This run uses the ASAP7 PDK with modified .lib files. The gates' delay, capacitance and power values were changed, so the results differ from those of the original ASAP7. The other PDK files (.lef, .gds, wire RC) are unchanged.

==> src/rtl/wb_stage_pkg.sv <==
// Shared definitions for the writeback stage: source selects, load
// encodings, FSM state type and the context captured for a pending load.
package wb_stage_pkg;

  // Writeback source select
  typedef enum logic [1:0] {
    WB_LOAD = 2'b00,
    WB_ALU  = 2'b01,
    WB_PC   = 2'b10,
    WB_IMM  = 2'b11
  } wbsel_e;

  // Load type (funct3); any other value behaves as LW
  localparam logic [2:0] F3_LB  = 3'b000;
  localparam logic [2:0] F3_LH  = 3'b001;
  localparam logic [2:0] F3_LW  = 3'b010;
  localparam logic [2:0] F3_LBU = 3'b100;
  localparam logic [2:0] F3_LHU = 3'b101;

  typedef enum logic {
    S_IDLE     = 1'b0,
    S_WAIT_MEM = 1'b1
  } wb_state_e;

  // What a pending load still needs once the memory word arrives
  typedef struct packed {
    logic [2:0] funct3;
    logic [1:0] offset;
    logic       wr_en;   // reg_wr && rd != 0, resolved at accept time
  } load_ctx_t;

endpackage

==> src/rtl/wb_stage_load_align.sv <==
// load_align: combinational byte/half/word extraction with sign or zero
// extension, plus misalignment detection for halves and words.
module load_align
  import wb_stage_pkg::*;
#(
  parameter int DWIDTH = 32
) (
  input  logic [DWIDTH-1:0] word,
  input  logic [1:0]        offset,
  input  logic [2:0]        funct3,
  output logic [DWIDTH-1:0] data,
  output logic              misalign
);

  logic [31:0] lo;
  logic [7:0]  byte_sel;
  logic [15:0] half_sel;

  // Sub-word lanes always come from the low 32 bits of the memory word
  assign lo       = word[31:0];
  assign byte_sel = lo[{offset, 3'b000} +: 8];
  assign half_sel = lo[{offset[1], 4'b0000} +: 16];

  // Extract and extend by load type; unknown encodings fall to LW
  always_comb begin
    data     = word;
    misalign = 1'b0;
    case (funct3)
      F3_LB:  data = {{(DWIDTH-8){byte_sel[7]}}, byte_sel};
      F3_LBU: data = {{(DWIDTH-8){1'b0}}, byte_sel};
      F3_LH: begin
        data     = {{(DWIDTH-16){half_sel[15]}}, half_sel};
        misalign = offset[0];
      end
      F3_LHU: begin
        data     = {{(DWIDTH-16){1'b0}}, half_sel};
        misalign = offset[0];
      end
      default: begin
        data     = word;
        misalign = |offset;
      end
    endcase
  end

endmodule

==> src/rtl/wb_stage.sv <==
// wb_stage: register-file writeback. Non-load sources write one cycle after
// accept; loads park in WAIT_MEM until the memory word is valid.
// Optional macro WB_FWD_EN adds fwd_valid/fwd_rd/fwd_data forwarding outputs.
module wb_stage
  import wb_stage_pkg::*;
#(
  parameter int AWIDTH = 32,
  parameter int DWIDTH = 32,
  parameter int RWIDTH = 5
) (
  input  logic              clk,
  input  logic              rst_n,
  input  logic              in_valid,
  output logic              in_ready,
  input  logic [1:0]        WBSel,
  input  logic [2:0]        funct3,
  input  logic [RWIDTH-1:0] rd,
  input  logic              reg_wr,
  input  logic [AWIDTH-1:0] alu_out,
  input  logic [AWIDTH-1:0] pc_updated,
  input  logic [DWIDTH-1:0] imm,
  input  logic [DWIDTH-1:0] DataR,
  input  logic              mem_rvalid,
  output logic              rf_we,
  output logic [RWIDTH-1:0] rf_waddr,
  output logic [DWIDTH-1:0] rf_wdata,
  output logic              misalign
`ifdef WB_FWD_EN
  ,
  output logic              fwd_valid,
  output logic [RWIDTH-1:0] fwd_rd,
  output logic [DWIDTH-1:0] fwd_data
`endif
);

  wb_state_e         state;
  load_ctx_t         ld_ctx;
  logic [RWIDTH-1:0] ld_rd;
  logic              accept;
  logic              wr_ok;
  logic [DWIDTH-1:0] src_data;
  logic [DWIDTH-1:0] al_data;
  logic              al_mis;

  assign in_ready = (state == S_IDLE);
  assign accept   = in_valid && in_ready;
  assign wr_ok    = reg_wr && (rd != '0);

  // Non-load source mux, zero-extended to the register width
  always_comb begin
    src_data = '0;
    case (WBSel)
      WB_ALU:  src_data = DWIDTH'(alu_out);
      WB_PC:   src_data = DWIDTH'(pc_updated);
      WB_IMM:  src_data = imm;
      default: src_data = '0;
    endcase
  end

  load_align #(.DWIDTH(DWIDTH)) u_align (
    .word     (DataR),
    .offset   (ld_ctx.offset),
    .funct3   (ld_ctx.funct3),
    .data     (al_data),
    .misalign (al_mis)
  );

  // Writeback FSM; write port only updates on an actual write so the
  // address/data hold their last value between writes
  always_ff @(posedge clk) begin
    if (!rst_n) begin
      state    <= S_IDLE;
      ld_ctx   <= '0;
      ld_rd    <= '0;
      rf_we    <= 1'b0;
      misalign <= 1'b0;
      rf_waddr <= '0;
      rf_wdata <= '0;
    end else begin
      rf_we    <= 1'b0;
      misalign <= 1'b0;
      case (state)
        S_IDLE: begin
          if (accept) begin
            if (WBSel == WB_LOAD) begin
              ld_ctx <= '{funct3: funct3, offset: alu_out[1:0], wr_en: wr_ok};
              ld_rd  <= rd;
              state  <= S_WAIT_MEM;
            end else if (wr_ok) begin
              rf_we    <= 1'b1;
              rf_waddr <= rd;
              rf_wdata <= src_data;
            end
          end
        end
        S_WAIT_MEM: begin
          if (mem_rvalid) begin
            state <= S_IDLE;
            if (al_mis) begin
              misalign <= 1'b1;
            end else if (ld_ctx.wr_en) begin
              rf_we    <= 1'b1;
              rf_waddr <= ld_rd;
              rf_wdata <= al_data;
            end
          end
        end
        default: state <= S_IDLE;
      endcase
    end
  end

`ifdef WB_FWD_EN
  assign fwd_valid = rf_we;
  assign fwd_rd    = rf_waddr;
  assign fwd_data  = rf_wdata;
`endif

endmodule

==> config.mk <==
export PLATFORM = asap7
export DESIGN_NAME = wb_stage
export DESIGN_NICKNAME = d
export VERILOG_FILES = /design/src/rtl/wb_stage_pkg.sv /design/src/rtl/wb_stage_load_align.sv /design/src/rtl/wb_stage.sv
export SDC_FILE = /design/constraint.sdc
export NUM_CORES = 1
export LEC_CHECK = 0
export ABC_AREA = 1
export ABC_CLOCK_PERIOD_IN_PS = 317
export BUFFER_PORTS_ARGS = -buffer_cell BUFx2_ASAP7_75t_R
export CAP_MARGIN = 0
export CELL_PAD_IN_SITES_DETAIL_PLACEMENT = 1
export CELL_PAD_IN_SITES_GLOBAL_PLACEMENT = 2
export CORE_ASPECT_RATIO = 0.7
export CORE_MARGIN = 0.75
export CORE_UTILIZATION = 33
export CORNER = TC
export CTS_BUF_LIST = BUFx2_ASAP7_75t_R BUFx4_ASAP7_75t_R BUFx8_ASAP7_75t_R
export DETAILED_ROUTE_END_ITERATION = 8
export PLACE_DENSITY_LB_ADDON = 0.1
export SYNTH_ARGS = -nofsm -noshare
export SYNTH_HDL_FRONTEND = slang
export SYNTH_SLANG_ARGS = --single-unit
export TC_NLDM_LIB_FILES = /design/modified/asap7sc7p5t_AO_RVT_TT_nldm_211120.lib /design/modified/asap7sc7p5t_INVBUF_RVT_TT_nldm_220122.lib /design/modified/asap7sc7p5t_OA_RVT_TT_nldm_211120.lib /design/modified/asap7sc7p5t_SIMPLE_RVT_TT_nldm_211120.lib /design/modified/asap7sc7p5t_SEQ_RVT_TT_nldm_220123.lib
==> constraint.sdc <==
# times in ps, capacitances in fF
create_clock -name clk -period 317 [get_ports clk]
set_input_delay 15.85 -clock clk [delete_from_list [all_inputs] [get_ports clk]]
set_output_delay 15.85 -clock clk [all_outputs]
set_load 2 [all_outputs]
==> asap7_excerpts/config.mk <==
# Some lines of asap7/config.mk
# The design's config.mk overrides what is set with ?=.
export DONT_USE_CELLS          = *x1p*_ASAP7* *xp*_ASAP7*
export DONT_USE_CELLS          += SDF* ICG*
export PLACE_DENSITY ?= 0.60
export MIN_ROUTING_LAYER       ?= M2
export MIN_CLK_ROUTING_LAYER   ?= M4
export MAX_ROUTING_LAYER       ?= M7
==> asap7_excerpts/tech.lef <==
# Some lines of asap7/lef/asap7_tech_1x_201209.lef
LAYER M2
  TYPE ROUTING ;
  DIRECTION HORIZONTAL ;
  WIDTH 0.018 ;
  PITCH 0.045 0.036 ;
END M2
LAYER M3
  TYPE ROUTING ;
  DIRECTION VERTICAL ;
  PITCH 0.036 ;
  WIDTH 0.018 ;
END M3
LAYER M4
  TYPE ROUTING ;
  DIRECTION HORIZONTAL ;
  PITCH 0.048 ;
  WIDTH 0.024 ;
END M4
LAYER M5
  TYPE ROUTING ;
  DIRECTION VERTICAL ;
  PITCH 0.048 ;
  WIDTH 0.024 ;
END M5
LAYER M6
  TYPE ROUTING ;
  DIRECTION HORIZONTAL ;
  PITCH 0.064 ;
  WIDTH 0.032 ;
END M6
LAYER M7
  TYPE ROUTING ;
  DIRECTION VERTICAL ;
  PITCH 0.064 ;
  WIDTH 0.032 ;
  TYPE ROUTING ;
  DIRECTION VERTICAL ;
END M7
# Some lines of asap7/lef/asap7sc7p5t_28_R_1x_220121a.lef
SITE asap7sc7p5t
  CLASS CORE ;
  SIZE 0.054 BY 0.270 ;
END asap7sc7p5t
==> asap7_excerpts/setRC.tcl <==
# Some lines of asap7/setRC.tcl
# kohm/um and fF/um, for estimates until the routed wires are extracted.
set_layer_rc -layer M2 -resistance 4.62311E-02 -capacitance 1.84542E-01
set_layer_rc -layer M3 -resistance 3.63251E-02 -capacitance 1.53955E-01
set_layer_rc -layer M4 -resistance 2.03083E-02 -capacitance 1.89434E-01
set_layer_rc -layer M5 -resistance 1.93005E-02 -capacitance 1.71593E-01
set_layer_rc -layer M6 -resistance 1.18619E-02 -capacitance 1.76146E-01
set_layer_rc -layer M7 -resistance 1.25311E-02 -capacitance 1.47030E-01
set_wire_rc -signal -resistance 3.23151E-02 -capacitance 1.73323E-01
set_wire_rc -clock -resistance 5.13971E-02 -capacitance 1.44549E-01
==> asap7_excerpts/modified/cells.lib <==
/* modified .lib: these are not the original PDK's values */
/* An excerpt, not the whole library; the values are the modified ones that the flow read. Cells:
   for some kinds of gate, the type with the most total area after synthesis (run 1). Some cells of
   the worst setup path after synthesis (run 1) are included. Delay tables are given for some arcs
   of that path, cut to the rows and columns near its slews and loads. Where several tables fit an
   arc's edges, the slowest sets its delay; tables that set no delay on this path are left out.
   Further tables are examples, with their first few index points only. All files have the units and
   conditions of the first. Other cells, attributes and tables are omitted. */
/* /design/modified/asap7sc7p5t_AO_RVT_TT_nldm_211120.lib (modified) */
library (asap7sc7p5t_AO_RVT_TT_nldm_211120) {
  delay_model : table_lookup;
  capacitive_load_unit (1,ff);
  leakage_power_unit : "1pW";
  time_unit : "1ps";
  voltage_unit : "1V";
  nom_voltage : 0.7;
  lu_table_template (delay_template_7x7_x1) {
    variable_1 : input_net_transition;
    variable_2 : total_output_net_capacitance;
  }
  cell (AO21x1_ASAP7_75t_R) {
    area : 0.08748;
    pin (Y) {
      direction : output;
      function : "(A1 * A2) + (B)";
      max_capacitance : 46.08;
      timing () {
        related_pin : "B";
        timing_sense : positive_unate;
        timing_type : combinational;
        when : "(!A1 * A2)";
        cell_rise (delay_template_7x7_x1) {
          index_1 ("10, 20, 40");
          index_2 ("1.44, 2.88");
          values ( \
            "10.9771, 14.43", \
            "12.734, 16.1939", \
            "15.2096, 18.7067" \
          );
        }
      }
    }
    pin (A1) {
      direction : input;
      capacitance : 0.617188;
      rise_capacitance : 0.617188;
      fall_capacitance : 0.607702;
    }
    pin (A2) {
      direction : input;
      capacitance : 0.632722;
      rise_capacitance : 0.632722;
      fall_capacitance : 0.632267;
    }
    pin (B) {
      direction : input;
      capacitance : 0.633518;
      rise_capacitance : 0.626606;
      fall_capacitance : 0.633518;
    }
  }
  cell (AOI21x1_ASAP7_75t_R) {
    area : 0.11664;
    leakage_power () {
      value : 102.837;
    }
    pin (Y) {
      direction : output;
      function : "(!A1 * !B) + (!A2 * !B)";
      max_capacitance : 23.04;
    }
    pin (A1) {
      direction : input;
      capacitance : 1.2349;
      rise_capacitance : 1.2197;
      fall_capacitance : 1.2349;
    }
    pin (A2) {
      direction : input;
      capacitance : 1.06925;
      rise_capacitance : 1.06925;
      fall_capacitance : 1.06834;
    }
    pin (B) {
      direction : input;
      capacitance : 1.25915;
      rise_capacitance : 1.25915;
      fall_capacitance : 1.25696;
    }
  }
}
/* /design/modified/asap7sc7p5t_INVBUF_RVT_TT_nldm_220122.lib (modified) */
library (asap7sc7p5t_INVBUF_RVT_TT_nldm_211120) {
  lu_table_template (delay_template_7x7_x1) {
    variable_1 : input_net_transition;
    variable_2 : total_output_net_capacitance;
  }
  cell (BUFx12f_ASAP7_75t_R) {
    area : 0.26244;
    pin (Y) {
      direction : output;
      function : "A";
      max_capacitance : 368.64;
      timing () {
        related_pin : "A";
        timing_sense : positive_unate;
        timing_type : combinational;
        cell_fall (delay_template_7x7_x1) {
          index_1 ("20, 40");
          index_2 ("5.76, 11.52");
          values ( \
            "20.3251, 22.5419", \
            "25.9335, 28.2234" \
          );
        }
      }
    }
    pin (A) {
      direction : input;
      capacitance : 2.69431;
      rise_capacitance : 2.69431;
      fall_capacitance : 2.69262;
    }
  }
  cell (BUFx2_ASAP7_75t_R) {
    area : 0.0729;
    leakage_power () {
      value : 129.605;
    }
    pin (Y) {
      direction : output;
      function : "A";
      max_capacitance : 92.16;
    }
    pin (A) {
      direction : input;
      capacitance : 0.614421;
      rise_capacitance : 0.614421;
      fall_capacitance : 0.614364;
    }
  }
  cell (INVx1_ASAP7_75t_R) {
    area : 0.04374;
    leakage_power () {
      value : 38.8807;
    }
    pin (Y) {
      direction : output;
      function : "!A";
      max_capacitance : 46.08;
      timing () {
        related_pin : "A";
        timing_sense : negative_unate;
        timing_type : combinational;
        cell_fall (delay_template_7x7_x1) {
          index_1 ("5, 10, 20");
          index_2 ("0.72, 1.44");
          values ( \
            "4.38378, 6.12924", \
            "5.6305, 7.41651", \
            "7.37745, 9.76324" \
          );
        }
      }
    }
    pin (A) {
      direction : input;
      capacitance : 0.855501;
      rise_capacitance : 0.855501;
      fall_capacitance : 0.855113;
    }
  }
}
/* /design/modified/asap7sc7p5t_OA_RVT_TT_nldm_211120.lib (modified) */
library (asap7sc7p5t_OA_RVT_TT_nldm_211120) {
  lu_table_template (delay_template_7x7_x1) {
    variable_1 : input_net_transition;
    variable_2 : total_output_net_capacitance;
  }
  power_lut_template (power_template_7x7_x1) {
    variable_1 : input_transition_time;
    variable_2 : total_output_net_capacitance;
  }
  cell (OAI21x1_ASAP7_75t_R) {
    area : 0.11664;
    leakage_power () {
      value : 142.887;
    }
    pin (Y) {
      direction : output;
      function : "(!A1 * !A2) + (!B)";
      max_capacitance : 46.08;
      internal_power () {
        related_pin : "B";
        when : "(!A1 * A2)";
        rise_power (power_template_7x7_x1) {
          index_1 ("5, 10");
          index_2 ("0.72, 1.44, 2.88");
          values ( \
            "0.363817, 0.367725, 0.374004", \
            "0.35322, 0.360297, 0.362869" \
          );
        }
      }
    }
    pin (A1) {
      direction : input;
      capacitance : 1.17914;
      rise_capacitance : 1.17914;
      fall_capacitance : 1.16287;
    }
    pin (A2) {
      direction : input;
      capacitance : 1.00965;
      rise_capacitance : 1.00965;
      fall_capacitance : 1.00957;
    }
    pin (B) {
      direction : input;
      capacitance : 1.32573;
      rise_capacitance : 1.32346;
      fall_capacitance : 1.32573;
    }
  }
  cell (OAI22x1_ASAP7_75t_R) {
    area : 0.1458;
    pin (Y) {
      direction : output;
      function : "(!A1 * !A2) + (!B1 * !B2)";
      max_capacitance : 46.08;
      timing () {
        related_pin : "A1";
        timing_sense : negative_unate;
        timing_type : combinational;
        when : "(!A2 * B1 * !B2)";
        cell_rise (delay_template_7x7_x1) {
          index_1 ("10, 20, 40");
          index_2 ("0.72, 1.44");
          values ( \
            "6.82606, 8.575", \
            "8.17303, 10.0817", \
            "10.1399, 12.3953" \
          );
        }
      }
    }
    pin (A1) {
      direction : input;
      capacitance : 1.13449;
      rise_capacitance : 1.11747;
      fall_capacitance : 1.13449;
    }
    pin (A2) {
      direction : input;
      capacitance : 1.28069;
      rise_capacitance : 1.28069;
      fall_capacitance : 1.27867;
    }
    pin (B1) {
      direction : input;
      capacitance : 1.03747;
      rise_capacitance : 1.03569;
      fall_capacitance : 1.03747;
    }
    pin (B2) {
      direction : input;
      capacitance : 1.1891;
      rise_capacitance : 1.1891;
      fall_capacitance : 1.17268;
    }
  }
}
/* /design/modified/asap7sc7p5t_SIMPLE_RVT_TT_nldm_211120.lib (modified) */
library (asap7sc7p5t_SIMPLE_RVT_TT_nldm_211120) {
  lu_table_template (delay_template_7x7_x1) {
    variable_1 : input_net_transition;
    variable_2 : total_output_net_capacitance;
  }
  power_lut_template (power_template_7x7_x1) {
    variable_1 : input_transition_time;
    variable_2 : total_output_net_capacitance;
  }
  cell (AND2x2_ASAP7_75t_R) {
    area : 0.08748;
    leakage_power () {
      value : 94.3652;
    }
    pin (Y) {
      direction : output;
      function : "(A * B)";
      max_capacitance : 92.16;
      timing () {
        related_pin : "A";
        timing_sense : positive_unate;
        timing_type : combinational;
        cell_rise (delay_template_7x7_x1) {
          index_1 ("5, 10, 20");
          index_2 ("1.44, 2.88");
          values ( \
            "12.3616, 14.6411", \
            "13.1322, 15.4048", \
            "14.6008, 16.8694" \
          );
        }
      }
    }
    pin (A) {
      direction : input;
      capacitance : 0.66699;
      rise_capacitance : 0.66699;
      fall_capacitance : 0.648742;
    }
    pin (B) {
      direction : input;
      capacitance : 0.726324;
      rise_capacitance : 0.725914;
      fall_capacitance : 0.726324;
    }
  }
  cell (NAND2x1_ASAP7_75t_R) {
    area : 0.08748;
    leakage_power () {
      value : 52.9166;
    }
    pin (Y) {
      direction : output;
      function : "(!A) + (!B)";
      max_capacitance : 46.08;
      internal_power () {
        related_pin : "B";
        rise_power (power_template_7x7_x1) {
          index_1 ("5, 10");
          index_2 ("0.72, 1.44, 2.88");
          values ( \
            "0.151238, 0.157254, 0.162127", \
            "0.145288, 0.150002, 0.155454" \
          );
        }
      }
    }
    pin (A) {
      direction : input;
      capacitance : 1.04959;
      rise_capacitance : 1.04959;
      fall_capacitance : 1.01121;
    }
    pin (B) {
      direction : input;
      capacitance : 1.04975;
      rise_capacitance : 1.04817;
      fall_capacitance : 1.04975;
    }
  }
  cell (NAND2x2_ASAP7_75t_R) {
    area : 0.1458;
    pin (Y) {
      direction : output;
      function : "(!A) + (!B)";
      max_capacitance : 92.16;
      timing () {
        related_pin : "B";
        timing_sense : negative_unate;
        timing_type : combinational;
        cell_fall (delay_template_7x7_x1) {
          index_1 ("20, 40, 80, 160");
          index_2 ("2.88, 5.76, 11.52");
          values ( \
            "9.55771, 12.8745, 18.778", \
            "12.2877, 16.8034, 23.7079", \
            "15.5255, 21.6942, 31.1925", \
            "19.3583, 27.8679, 40.7704" \
          );
        }
      }
    }
    pin (A) {
      direction : input;
      capacitance : 2.03737;
      rise_capacitance : 2.03737;
      fall_capacitance : 1.95839;
    }
    pin (B) {
      direction : input;
      capacitance : 2.16189;
      rise_capacitance : 2.16043;
      fall_capacitance : 2.16189;
    }
  }
  cell (NOR2x1_ASAP7_75t_R) {
    area : 0.08748;
    leakage_power () {
      value : 62.3677;
    }
    pin (Y) {
      direction : output;
      function : "(!A * !B)";
      max_capacitance : 46.08;
      timing () {
        related_pin : "A";
        timing_sense : negative_unate;
        timing_type : combinational;
        cell_rise (delay_template_7x7_x1) {
          index_1 ("5, 10");
          index_2 ("0.72, 1.44");
          values ( \
            "9.8759, 12.8614", \
            "11.4759, 14.4849" \
          );
        }
      }
    }
    pin (A) {
      direction : input;
      capacitance : 1.05143;
      rise_capacitance : 1.01193;
      fall_capacitance : 1.05143;
    }
    pin (B) {
      direction : input;
      capacitance : 1.06804;
      rise_capacitance : 1.06804;
      fall_capacitance : 1.06545;
    }
  }
}
/* /design/modified/asap7sc7p5t_SEQ_RVT_TT_nldm_220123.lib (modified) */
library (asap7sc7p5t_SEQ_RVT_TT_nldm_220123) {
  lu_table_template (delay_template_7x7) {
    variable_1 : input_net_transition;
    variable_2 : total_output_net_capacitance;
  }
  power_lut_template (passive_power_template_7x1) {
    variable_1 : input_transition_time;
  }
  cell (DFFHQNx1_ASAP7_75t_R) {
    area : 0.2916;
    leakage_power () {
      value : 151.626;
    }
    pin (QN) {
      direction : output;
      function : "IQN";
      max_capacitance : 46.08;
      timing () {
        related_pin : "CLK";
        timing_sense : non_unate;
        timing_type : rising_edge;
        cell_fall (delay_template_7x7) {
          index_1 ("5, 10");
          index_2 ("1.44, 2.88, 5.76");
          values ( \
            "50.1228, 58.3555, 70.6575", \
            "51.8428, 60.0763, 72.3787" \
          );
        }
      }
    }
    pin (CLK) {
      direction : input;
      capacitance : 0.531704;
      rise_capacitance : 0.531403;
      fall_capacitance : 0.531704;
      internal_power () {
        when : "(!D * !QN)";
        fall_power (passive_power_template_7x1) {
          index_1 ("5, 10, 20");
          values ( \
            "0.413163, 0.410692, 0.406444" \
          );
        }
      }
    }
    pin (D) {
      direction : input;
      capacitance : 0.625881;
      rise_capacitance : 0.625881;
      fall_capacitance : 0.622391;
    }
    ff (IQN,IQNN) {
      clocked_on : "CLK";
      next_state : "!D";
    }
  }
}
Results with the modified .lib:
## The excerpt's cells in the synthesized netlist (run 1)

Instances and area:

| cell type | count | area of all instances (µm²) |
|---|---|---|
| DFFHQNx1 | 51 | 14.872 |
| NAND2x1 | 94 | 8.223 |
| OAI21x1 | 67 | 7.815 |
| AOI21x1 | 62 | 7.232 |
| OAI22x1 | 35 | 5.103 |
| INVx1 | 76 | 3.324 |
| AND2x2 | 24 | 2.100 |
| AO21x1 | 19 | 1.662 |
| BUFx2 | 22 | 1.604 |
| BUFx12f | 3 | 0.787 |
| NAND2x2 | 4 | 0.583 |
| NOR2x1 | 3 | 0.262 |
| types not in the excerpt (12) | 71 | 8.996 |
| all cells | 531 | 62.563 |

## Worst setup path after synthesis (run 1), arc by arc

No wires, ideal clock.

- Path type: register to register
- Launch clock arrival: 0.0 ps

Arcs:

| cell type | pins | transitions | input slew (ps) | fanout | load (fF) | arc delay (ps) |
|---|---|---|---|---|---|---|
| DFFHQNx1 | CLK to QN | rise to fall | 0.0 | 2 | 3.38 | 58.8 |
| BUFx6f | A to Y | fall to fall | 37.8 | 8 | 7.23 | 28.1 |
| NAND2x1 | A to Y | fall to rise | 13.0 | 2 | 1.64 | 12.3 |
| AO21x1 | B to Y | rise to rise | 15.7 | 2 | 2.03 | 13.4 |
| INVx1 | A to Y | rise to fall | 13.0 | 1 | 1.23 | 7.6 |
| AOI21x1 | A1 to Y | fall to rise | 8.5 | 6 | 7.40 | 21.8 |
| NAND2x2 | B to Y | rise to fall | 41.1 | 5 | 10.35 | 22.5 |
| BUFx12f | A to Y | fall to fall | 29.4 | 10 | 11.34 | 25.1 |
| OAI22x1 | A1 to Y | fall to rise | 11.9 | 1 | 0.63 | 6.8 |

- Arrival: 196.4 ps
- Required time: 296.8 ps
- Path slack: 100.3 ps

Results with the modified .lib:
==> results of run 1 <==
[Yosys cell counts]
library cell  instances
NAND2x1              94
INVx1                76
OAI21x1              67
AOI21x1              62
DFFHQNx1             51
OAI22x1              35
AND2x2               24
AOI22x1              24
BUFx2                22
AO21x1               19
OA21x2               15
NAND3x1               7
BUFx6f                6
BUFx3                 5
AND3x1                4
NAND2x2               4
AO22x1                3
BUFx12f               3
BUFx4f                3
NOR2x1                3
AND2x4                1
AND5x1                1
INVx2                 1
OA211x2               1
[critical path, stage by stage, from the launching register on]
cell and delay (ps):
DFFHQNx1 87, INVx1 71, BUFx3 49, NAND2x1 12
OAI21x1 6, OAI21x1 7, BUFx2 20, OAI22x1 8
BUFx2 20
[sequential cells by signal, indices dropped and copies added (netlist names)]
name / count
ld_ctx: 6
ld_rd: 5
rf_waddr: 5
rf_wdata: 32
misalign: 1
rf_we: 1
state: 1
[layout make-up]
type,count,share of cell area
clock inverters,3,0.00273
inverters,77,0.0373
clock buffers,5,0.00563
well taps,84,0.0270
repair buffers,394,0.319
flip-flops and latches,51,0.164
multi-input cells,364,0.444
[final timing paths]
| check | startpoint | to | slack (ps) | depth (start not counted) |
|---|---|---|---|---|
| setup / recovery | ld_ctx[4] | rf_wdata[27] | 19 | 8 |
| hold / removal | DataR[10] | rf_wdata[10] | 1 | 7 |
| setup reg to reg | ld_ctx[4] | rf_wdata[27] | 19 | 8 |
| hold reg to reg | rf_wdata[10] | rf_wdata[10] | 46 | 1 |
[through the flow]
stage	power [W]	setup WS, ps	utilization	instance area, µm²	instances
3_3_place_gp	0.000346	64.7	0.403	75.0	765
4_1_cts	0.000496	22.7	0.469	87.3	932
2_1_floorplan	0.000294	100	-	62.6	531
5_1_grt	0.000527	11.1	0.487	90.7	978
3_5_place_dp	0.000347	58.7	0.403	75.0	765
6_report	0.000506	18.6	0.487	90.7	978
[layout by cell type, fill, tap and decap left out, types with 2 or more instances in the layout]
cell	instances
OA21x2	15
INVx3	2
OAI22x1	35
NAND2x2	4
AO22x1	3
AND2x2	24
AO21x1	19
AOI22x1	24
NAND2x1	94
DFFHQNx1	50
NOR2x1	3
AOI21x1	62
BUFx2	387
BUFx3	5
NAND3x1	7
OAI21x1	67
AND3x1	4
BUFx4	5
INVx1	76
BUFx6f	2
[power by group through the flow]
stage | combinational, W | clock [W] | sequential, W
after floorplan | 0.000135 | 0 | 0.000159
after global placement | 0.000185 | 0 | 0.000161
after detailed placement | 0.000186 | 0 | 0.000161
after CTS | 0.000229 | 0.000112 | 0.000155
after global routing | 0.000253 | 0.000118 | 0.000155
final | 0.000241 | 0.000110 | 0.000155
[what timing repair did]
| action | 4_1_cts | 5_1_grt |
|---|---|---|
| hold endpoints to repair | 50 | 14 |
| hold buffers | 159 | 46 |
| endpoints found under the setup margin | 0 | 0 |
[cells by family (layout without fill, tap and decap cells)]
logic type / Yosys count / after routing / share of synthesized area
buffers and inverters: 116 / 479 / 0.119
AND/OR/NAND/NOR: 138 / 138 / 0.206
AO/OA/AOI/OAI: 226 / 226 / 0.437
flip-flops: 51 / 51 / 0.238
[layer usage]
layer,global-route usage,wire [µm]
M7,0,0
M6,0,0
M5,0.0261,98
M4,0.0270,143
M3,0.200,909
M2,0.247,874
==> impl_metrics.yaml, run 1 <==
status:
  status: "completed"
placement:
  numPortBuffers: 182
  place_hpwl_mm: 1.47
  gp_congestion: 0.534
yosys:
  yosysTopAreaCell: "DFFHQNx1"
  synth.yosys.seq_area_share: 0.238
  synth_top_area_share: 0.238
  synth_fp_nets: 674
  avgSynthCellArea_um2: 0.118
  synth_area_leaders: "DFFHQNx1 24%, NAND2x1 13%, OAI21x1 12%, AOI21x1 12%, OAI22x1 8.2%"
  yosys_warnings: 1
  synth-seq-cells: 51
  netlist_area_um2: 62.6
  ys_types: 24
  synth_cells: 531
grt:
  grt_overflow: 0
  grt_pass1_wl_mm: 3.05
  grt_max_degree: 47
  track_usage: 0.103
  grt_pass1_vias: 6292
timing:
  slew_violations: 0
  worstMarginPinSlew_ps: 169
  slew_headroom: 0.471
  period_needed_ps: 298
  rsz0062_at_grt: "no"
  setup_tns_ps: 0
  fin_hold_ws_ps: 1.37
  fmax_mhz: 3350
  fin_skew_ps: 5.60
  finalSetupViolCount: 0
  finalHoldViolCount: 0
  fin_crit_sh: 0.941
critical_path:
  path_max_fanout: 20
  critPathKind: "reg2reg"
  cp-end-kind: "flop"
  cp.required_ps: 364
  cp.arrival_ps: 345
  start_kind: "flop"
detailed_routing:
  drt_iter0_markers: 89
  vias: 6269
  wl_per_cell_um: 2.07
  ant_nets: 0
  routed_wl_mm: 2.03
  drc: 0
  post_drt_via_cell_ratio: 6.41
  drt_pass1_iterations: 4
power:
  seqPwrFrac: 0.306
  clockPowerShare: 0.218
  p_sw_frac: 0.433
  p_leak_nw: 69.4
  combPwrFrac: 0.476
  intPower_w: 0.000287
  power_density_mw_per_mm2: 5580
  power.net_switching_w: 0.000219
  vdd_drop_max_mv: 2.33
floorplanning:
  io_pins: 183
  die_w_um: 18.0
  die_area_um2: 234
  core_region_area_um2: 186
  std_cell_rows: 42
  die_y_um: 13.0
  start_util: 0.336
layout:
  area_growth_pct: 44.9
  antennaDiodeCount: 0
  fin_nets: 1036
  drive_gt1_frac: 0.502
  seq_area_um2: 14.9
  fill_cells: 1431
  multi_input_area_um2: 40.3
cts:
  htreeDepth: 2
  worstSkewPairLatency_ps: 60
  clock_sink_count: 51
  postCtsSetupRepairBufs: 0
  post_cts_resized: 0
  cts_tree: "done"
  clk_pin_slew_ps: 33
  cts_buffer_depth: 2
  cts.root.buffer_cell: "BUFx4"
  cts_buffers: 5
hold_path:
  hold_class: "in2reg"
job:
  maxCapViolations: 0
(Power assumes the default switching activity.)
==> run 2: changes to the inputs <==
--- a/config.mk
+++ b/config.mk
@@ -8,7 +8,6 @@
 export ABC_AREA = 1
 export ABC_CLOCK_PERIOD_IN_PS = 317
 export BUFFER_PORTS_ARGS = -buffer_cell BUFx2_ASAP7_75t_R
-export CAP_MARGIN = 0
 export CELL_PAD_IN_SITES_DETAIL_PLACEMENT = 1
 export CELL_PAD_IN_SITES_GLOBAL_PLACEMENT = 2
 export CORE_ASPECT_RATIO = 0.7
@@ -17,6 +16,7 @@
 export CORNER = TC
 export CTS_BUF_LIST = BUFx2_ASAP7_75t_R BUFx4_ASAP7_75t_R BUFx8_ASAP7_75t_R
 export DETAILED_ROUTE_END_ITERATION = 8
+export HOLD_SLACK_MARGIN = 12.0
 export PLACE_DENSITY_LB_ADDON = 0.1
 export SYNTH_ARGS = -nofsm -noshare
 export SYNTH_HDL_FRONTEND = slang
Results with the modified .lib:
==> impl_metrics.yaml, run 2 (synthesized netlist as in run 1, its figures left out) <==
status:
  status: "completed"
power:
  p_leak_nw: 72.5
  combPwrFrac: 0.484
  power_density_mw_per_mm2: 5520
  clockPowerShare: 0.216
  p_sw_frac: 0.432
  vdd_drop_max_mv: 2.34
  p_total_w: 0.000515
  intPower_w: 0.000293
  seqPwrFrac: 0.301
  power.net_switching_w: 0.000222
critical_path:
  critPathKind: "reg2reg"
  critPathSlowestCell: "DFFHQNx1"
  slowest_delay_ps: 87
  crit_path_start: "ld_ctx[4]"
  cp.arrival_ps: 347
  cp.required_ps: 365
  start_kind: "flop"
  crit_chain: "INVx1, BUFx3, NAND2x1, OAI21x1, OAI21x1, BUFx2, OAI22x1, BUFx2"
  cp-end-kind: "flop"
  worst_r2r_startpoint: "ld_ctx[4]"
  path_max_fanout: 20
detailed_routing:
  drc: 0
  drt_pass1_iterations: 2
  wl_per_cell_um: 2.04
  dr_wl_m4_um: 139
  ant_nets: 0
  m2_length_um: 893
  drt_iter0_markers: 75
  wl_m3_um: 941
  post_drt_via_cell_ratio: 6.41
  routed_wl_mm: 2.07
  vias: 6504
timing:
  setup_tns_ps: 0
  period_needed_ps: 299
  fmax_mhz: 3340
  worstMarginPinSlew_ps: 168
  slew_headroom: 0.474
  fin_skew_ps: 5.59
  finalHoldViolCount: 0
  slew_violations: 0
  rsz0062_at_grt: "no"
  finalSetupViolCount: 0
  fin_crit_sh: 0.944
layout:
  top_register: "rf_wdata"
  largest_reg_flops: 32
  final_common_cell: "BUFx2"
  top_regs: "rf_wdata: 32 flops, ld_ctx: 6 flops"
  fin_nets: 1073
  final_cells: 1015
  fill_cells: 1456
  antennaDiodeCount: 0
  final_util: 0.502
  area_growth_pct: 49.2
  drive_gt1_frac: 0.522
  layout_common_cells: "424 x BUFx2, 94 x NAND2x1, 76 x INVx1, 67 x OAI21x1, 62 x AOI21x1"
grt:
  track_usage: 0.103
  grt_overflow: 0
  grt_max_degree: 47
  grt_pass1_vias: 6253
  grt_pass1_wl_mm: 3.04
cts:
  cts.root.buffer_cell: "BUFx4"
  worstSkewPairLatency_ps: 60
  clock_sink_count: 51
  clk_pin_slew_ps: 32
  cts_tree: "done"
  postCtsSetupRepairBufs: 0
  cts_buffers: 5
  cts_hold_buf: 155
  post_cts_resized: 0
  htreeDepth: 2
  cts_buffer_depth: 2
floorplanning:
  io_pins: 183
  core_region_area_um2: 186
  start_util: 0.336
  std_cell_rows: 42
  die_y_um: 13.0
  die_w_um: 18.0
  die_area_um2: 234
hold_path:
  hold_start: "DataR[25]"
  hold_class: "in2reg"
job:
  maxCapViolations: 0
placement:
  numPortBuffers: 182
  place_hpwl_mm: 1.47
  place_inst: 765
  gp_congestion: 0.534
==> run 2: cell count changes in the layout (fill, tap and decap cells not counted) <==
cell,change
BUFx2,+37
==> run 2: through the flow <==
step,hold WS [ps],worst slack [ps],area [µm²]
after floorplan,18.1,100,62.6
after global placement,33.1,64.7,75.0
after detailed placement,33.2,58.7,75.0
after CTS,-24.4,22.7,87.0
after global routing,12.2,11.1,93.4
final,11.3,17.8,93.4
==> run 2: worst paths after layout <==
check / to / slack (ps) / depth (start not counted)
worst min-delay path: rf_wdata[25] / 11 / 7
worst max-delay path: rf_wdata[26] / 18 / 8
worst min register to register: rf_waddr[3] / 46 / 1
worst max register to register: rf_wdata[26] / 18 / 8
==> run 2: per-layer routing <==
metal | GRT usage | vias to the layer above | share of wire
M6 | 0 | 0 | 0
M4 | 0.0265 | 117 | 0.067
M2 | 0.248 | 3475 | 0.43
M1 | - | 2577 | -
M3 | 0.199 | 335 | 0.46
M5 | 0.0264 | 0 | 0.045
M7 | 0 | - | 0
==> run 2: cell type report <==
cell class	instances	area (µm²)	share of cell area
Inverter	77	3.38	0.0362
Tap cell	84	2.45	0.0262
Multi-Input combinational cell	364	40.3	0.431
Clock buffer	5	0.510	0.00547
Timing Repair Buffer	431	31.6	0.339
Sequential cell	51	14.9	0.159
Clock inverter	3	0.248	0.00265
==> run 2: power groups by stage <==
stage	logic [W]	registers, W	clock network, W
after global placement	0.000185	0.000161	0
after global routing	0.000262	0.000155	0.000118
after floorplan	0.000135	0.000159	0
after detailed placement	0.000186	0.000161	0
final	0.000249	0.000155	0.000111
after CTS	0.000227	0.000155	0.000112
==> run 2: worst max-delay path, delay by kind of cell, from the launching register on <==
family          cells  cell delay, ps
simple gates        1              12
buf+inv             4             162
flops               1              87
compound gates      3              21
==> run 3: changes to the inputs <==
--- a/config.mk
+++ b/config.mk
@@ -6,13 +6,12 @@
 export NUM_CORES = 1
 export LEC_CHECK = 0
 export ABC_AREA = 1
-export ABC_CLOCK_PERIOD_IN_PS = 317
+export ABC_CLOCK_PERIOD_IN_PS = 340
 export BUFFER_PORTS_ARGS = -buffer_cell BUFx2_ASAP7_75t_R
 export CELL_PAD_IN_SITES_DETAIL_PLACEMENT = 1
 export CELL_PAD_IN_SITES_GLOBAL_PLACEMENT = 2
-export CORE_ASPECT_RATIO = 0.7
 export CORE_MARGIN = 0.75
-export CORE_UTILIZATION = 33
+export CORE_UTILIZATION = 31
 export CORNER = TC
 export CTS_BUF_LIST = BUFx2_ASAP7_75t_R BUFx4_ASAP7_75t_R BUFx8_ASAP7_75t_R
 export DETAILED_ROUTE_END_ITERATION = 8
==> constraint.sdc (replaced) <==
# times in ps, capacitances in fF
create_clock -name clk -period 340 [get_ports clk]
set_input_delay 17 -clock clk [delete_from_list [all_inputs] [get_ports clk]]
set_output_delay 17 -clock clk [all_outputs]
set_load 2 [all_outputs]
Results with the modified .lib:
==> impl_metrics.yaml, run 3 (synthesized netlist as in run 1, its figures left out) <==
floorplanning:
  std_cell_rows: 52
  core_region_area_um2: 199
  start_util: 0.315
  die_w_um: 15.7
  die_y_um: 15.7
  io_pins: 183
  die_area_um2: 247
timing:
  worstMarginPinSlew_ps: 182
  finalHoldViolCount: 0
  fin_skew_ps: 4.93
  fin_hold_ws_ps: 11.9
  fin_crit_sh: 0.855
  finalSetupViolCount: 0
  period_needed_ps: 291
  slew_violations: 0
  slew_headroom: 0.431
  rsz0062_at_grt: "no"
  fmax_mhz: 3440
  setup_tns_ps: 0
placement:
  numPortBuffers: 182
  place_inst: 785
  place_hpwl_mm: 1.45
  gp_congestion: 0.547
cts:
  cts_buffer_depth: 2
  cts_buffers: 5
  post_cts_resized: 0
  cts.root.buffer_cell: "BUFx4"
  cts_tree: "done"
  htreeDepth: 2
  postCtsSetupRepairBufs: 0
  clk_pin_slew_ps: 31
  clock_sink_count: 51
  worstSkewPairLatency_ps: 60
layout:
  largest_reg_flops: 32
  layout_common_cells: "432 x BUFx2, 94 x NAND2x1, 76 x INVx1, 67 x OAI21x1, 62 x AOI21x1"
  area_growth_pct: 51.4
  top_regs: "rf_wdata: 32 flops, ld_ctx: 6 flops"
  antennaDiodeCount: 0
  drive_gt1_frac: 0.526
  final_common_cell: "BUFx2"
  top_register: "rf_wdata"
  final_cells: 1043
  fin_nets: 1081
status:
  status: "completed"
detailed_routing:
  vias: 6282
  drt_iter0_markers: 107
  ant_nets: 0
  drt_pass1_iterations: 4
  drc: 0
  post_drt_via_cell_ratio: 6.02
  routed_wl_mm: 2.02
  wl_per_cell_um: 1.94
grt:
  grt_pass1_vias: 6189
  track_usage: 0.0978
  grt_overflow: 0
  grt_pass1_wl_mm: 3.05
  grt_max_degree: 47
hold_path:
  hold_start: "DataR[26]"
  whs_endpoint: "rf_wdata[26]"
  hold_class: "in2reg"
  hold_depth: 7
critical_path:
  reg2regPathDepth: 8
  crit_chain: "BUFx6f, OA21x2, AOI22x1, OAI21x1, OAI21x1, BUFx2, OAI22x1, BUFx2"
  path_max_fanout: 21
  start_kind: "flop"
  slowest_delay_ps: 96
  cp.arrival_ps: 340
  cp.required_ps: 389
  critPathKind: "reg2reg"
  worst_r2r_startpoint: "ld_ctx[2]"
  critPathSlowestCell: "DFFHQNx2"
  cp-end-kind: "flop"
  r2r_slack_ps: 49
  reg2reg_to: "rf_wdata[20]"
power:
  power.net_switching_w: 0.000203
  vdd_drop_max_mv: 2.50
  seqPwrFrac: 0.299
  intPower_w: 0.000281
  power_density_mw_per_mm2: 5120
  p_sw_frac: 0.420
  clockPowerShare: 0.222
  combPwrFrac: 0.479
  p_leak_nw: 73.5
job:
  maxCapViolations: 0
-- run 3: cell count changes in the layout (fill, tap and decap cells not counted), sizes merged --
cell,before,now
INV,80,79
BUF,436,445
-- run 3: per-layer routing --
metal | wire [µm] | vias up | track usage
M2 | 732 | 3312 | 0.197
M4 | 145 | 105 | 0.0344
M5 | 85 | 0 | 0.0253
M3 | 1060 | 272 | 0.215
M1 | - | 2593 | -
M7 | 0 | - | 0
M6 | 0 | 0 | 0
-- run 3: power groups by stage --
| stage | clock network, W | registers [W] | logic, W |
|---|---|---|---|
| 5_1_grt | 0.000114 | 0.000146 | 0.000245 |
| 3_5_place_dp | 0 | 0.000151 | 0.000173 |
| 2_1_floorplan | 0 | 0.000148 | 0.000126 |
| 4_1_cts | 0.000109 | 0.000145 | 0.000212 |
| 3_3_place_gp | 0 | 0.000151 | 0.000172 |
| 6_report | 0.000108 | 0.000145 | 0.000232 |
-- run 3: metrics by stage --
step	utilization	setup slack [ps]	cell area (µm²)	power (W)
2_1_floorplan	-	123	62.6	0.000274
3_3_place_gp	0.381	85.6	75.7	0.000322
3_5_place_dp	0.381	82.4	75.7	0.000324
4_1_cts	0.444	53.7	88.2	0.000466
5_1_grt	0.477	38.9	94.7	0.000504
6_report	0.477	49.2	94.7	0.000485
-- run 3: area by class of cell --
cell class	instances	area, µm²
clock buffers	6	0.685
well taps	104	3.03
inverters	77	3.38
fillers	1561	104
flip-flops and latches	51	14.9
repair buffers	439	32.3
multi-input cells	364	40.3
clock inverters	2	0.160
-- run 3: how the worst max path moves through the flow --
stage                        end  slack, ps  cells after the start  startpoint
floorplan           rf_wdata[16]        123                      8       state
global placement    rf_wdata[22]         86                      6   ld_ctx[2]
detailed placement         rf_we         82                      6   ld_ctx[2]
CTS                 rf_wdata[25]         54                      8   ld_ctx[2]
global route        rf_wdata[25]         39                      8   ld_ctx[2]
finish              rf_wdata[20]         49                      8   ld_ctx[2]
-- run 3: worst max-delay path, delay by kind of cell (launching register included) --
kind                   cells  cell delay, ps
flip-flops                 1              96
AO/OA/AOI/OAI              5              87
buffers and inverters      3              84
-- run 3: what timing repair did --
action	4_1_cts	5_1_grt
hold endpoints to repair	50	29
hold buffers	160	90
setup endpoints to repair	0	0
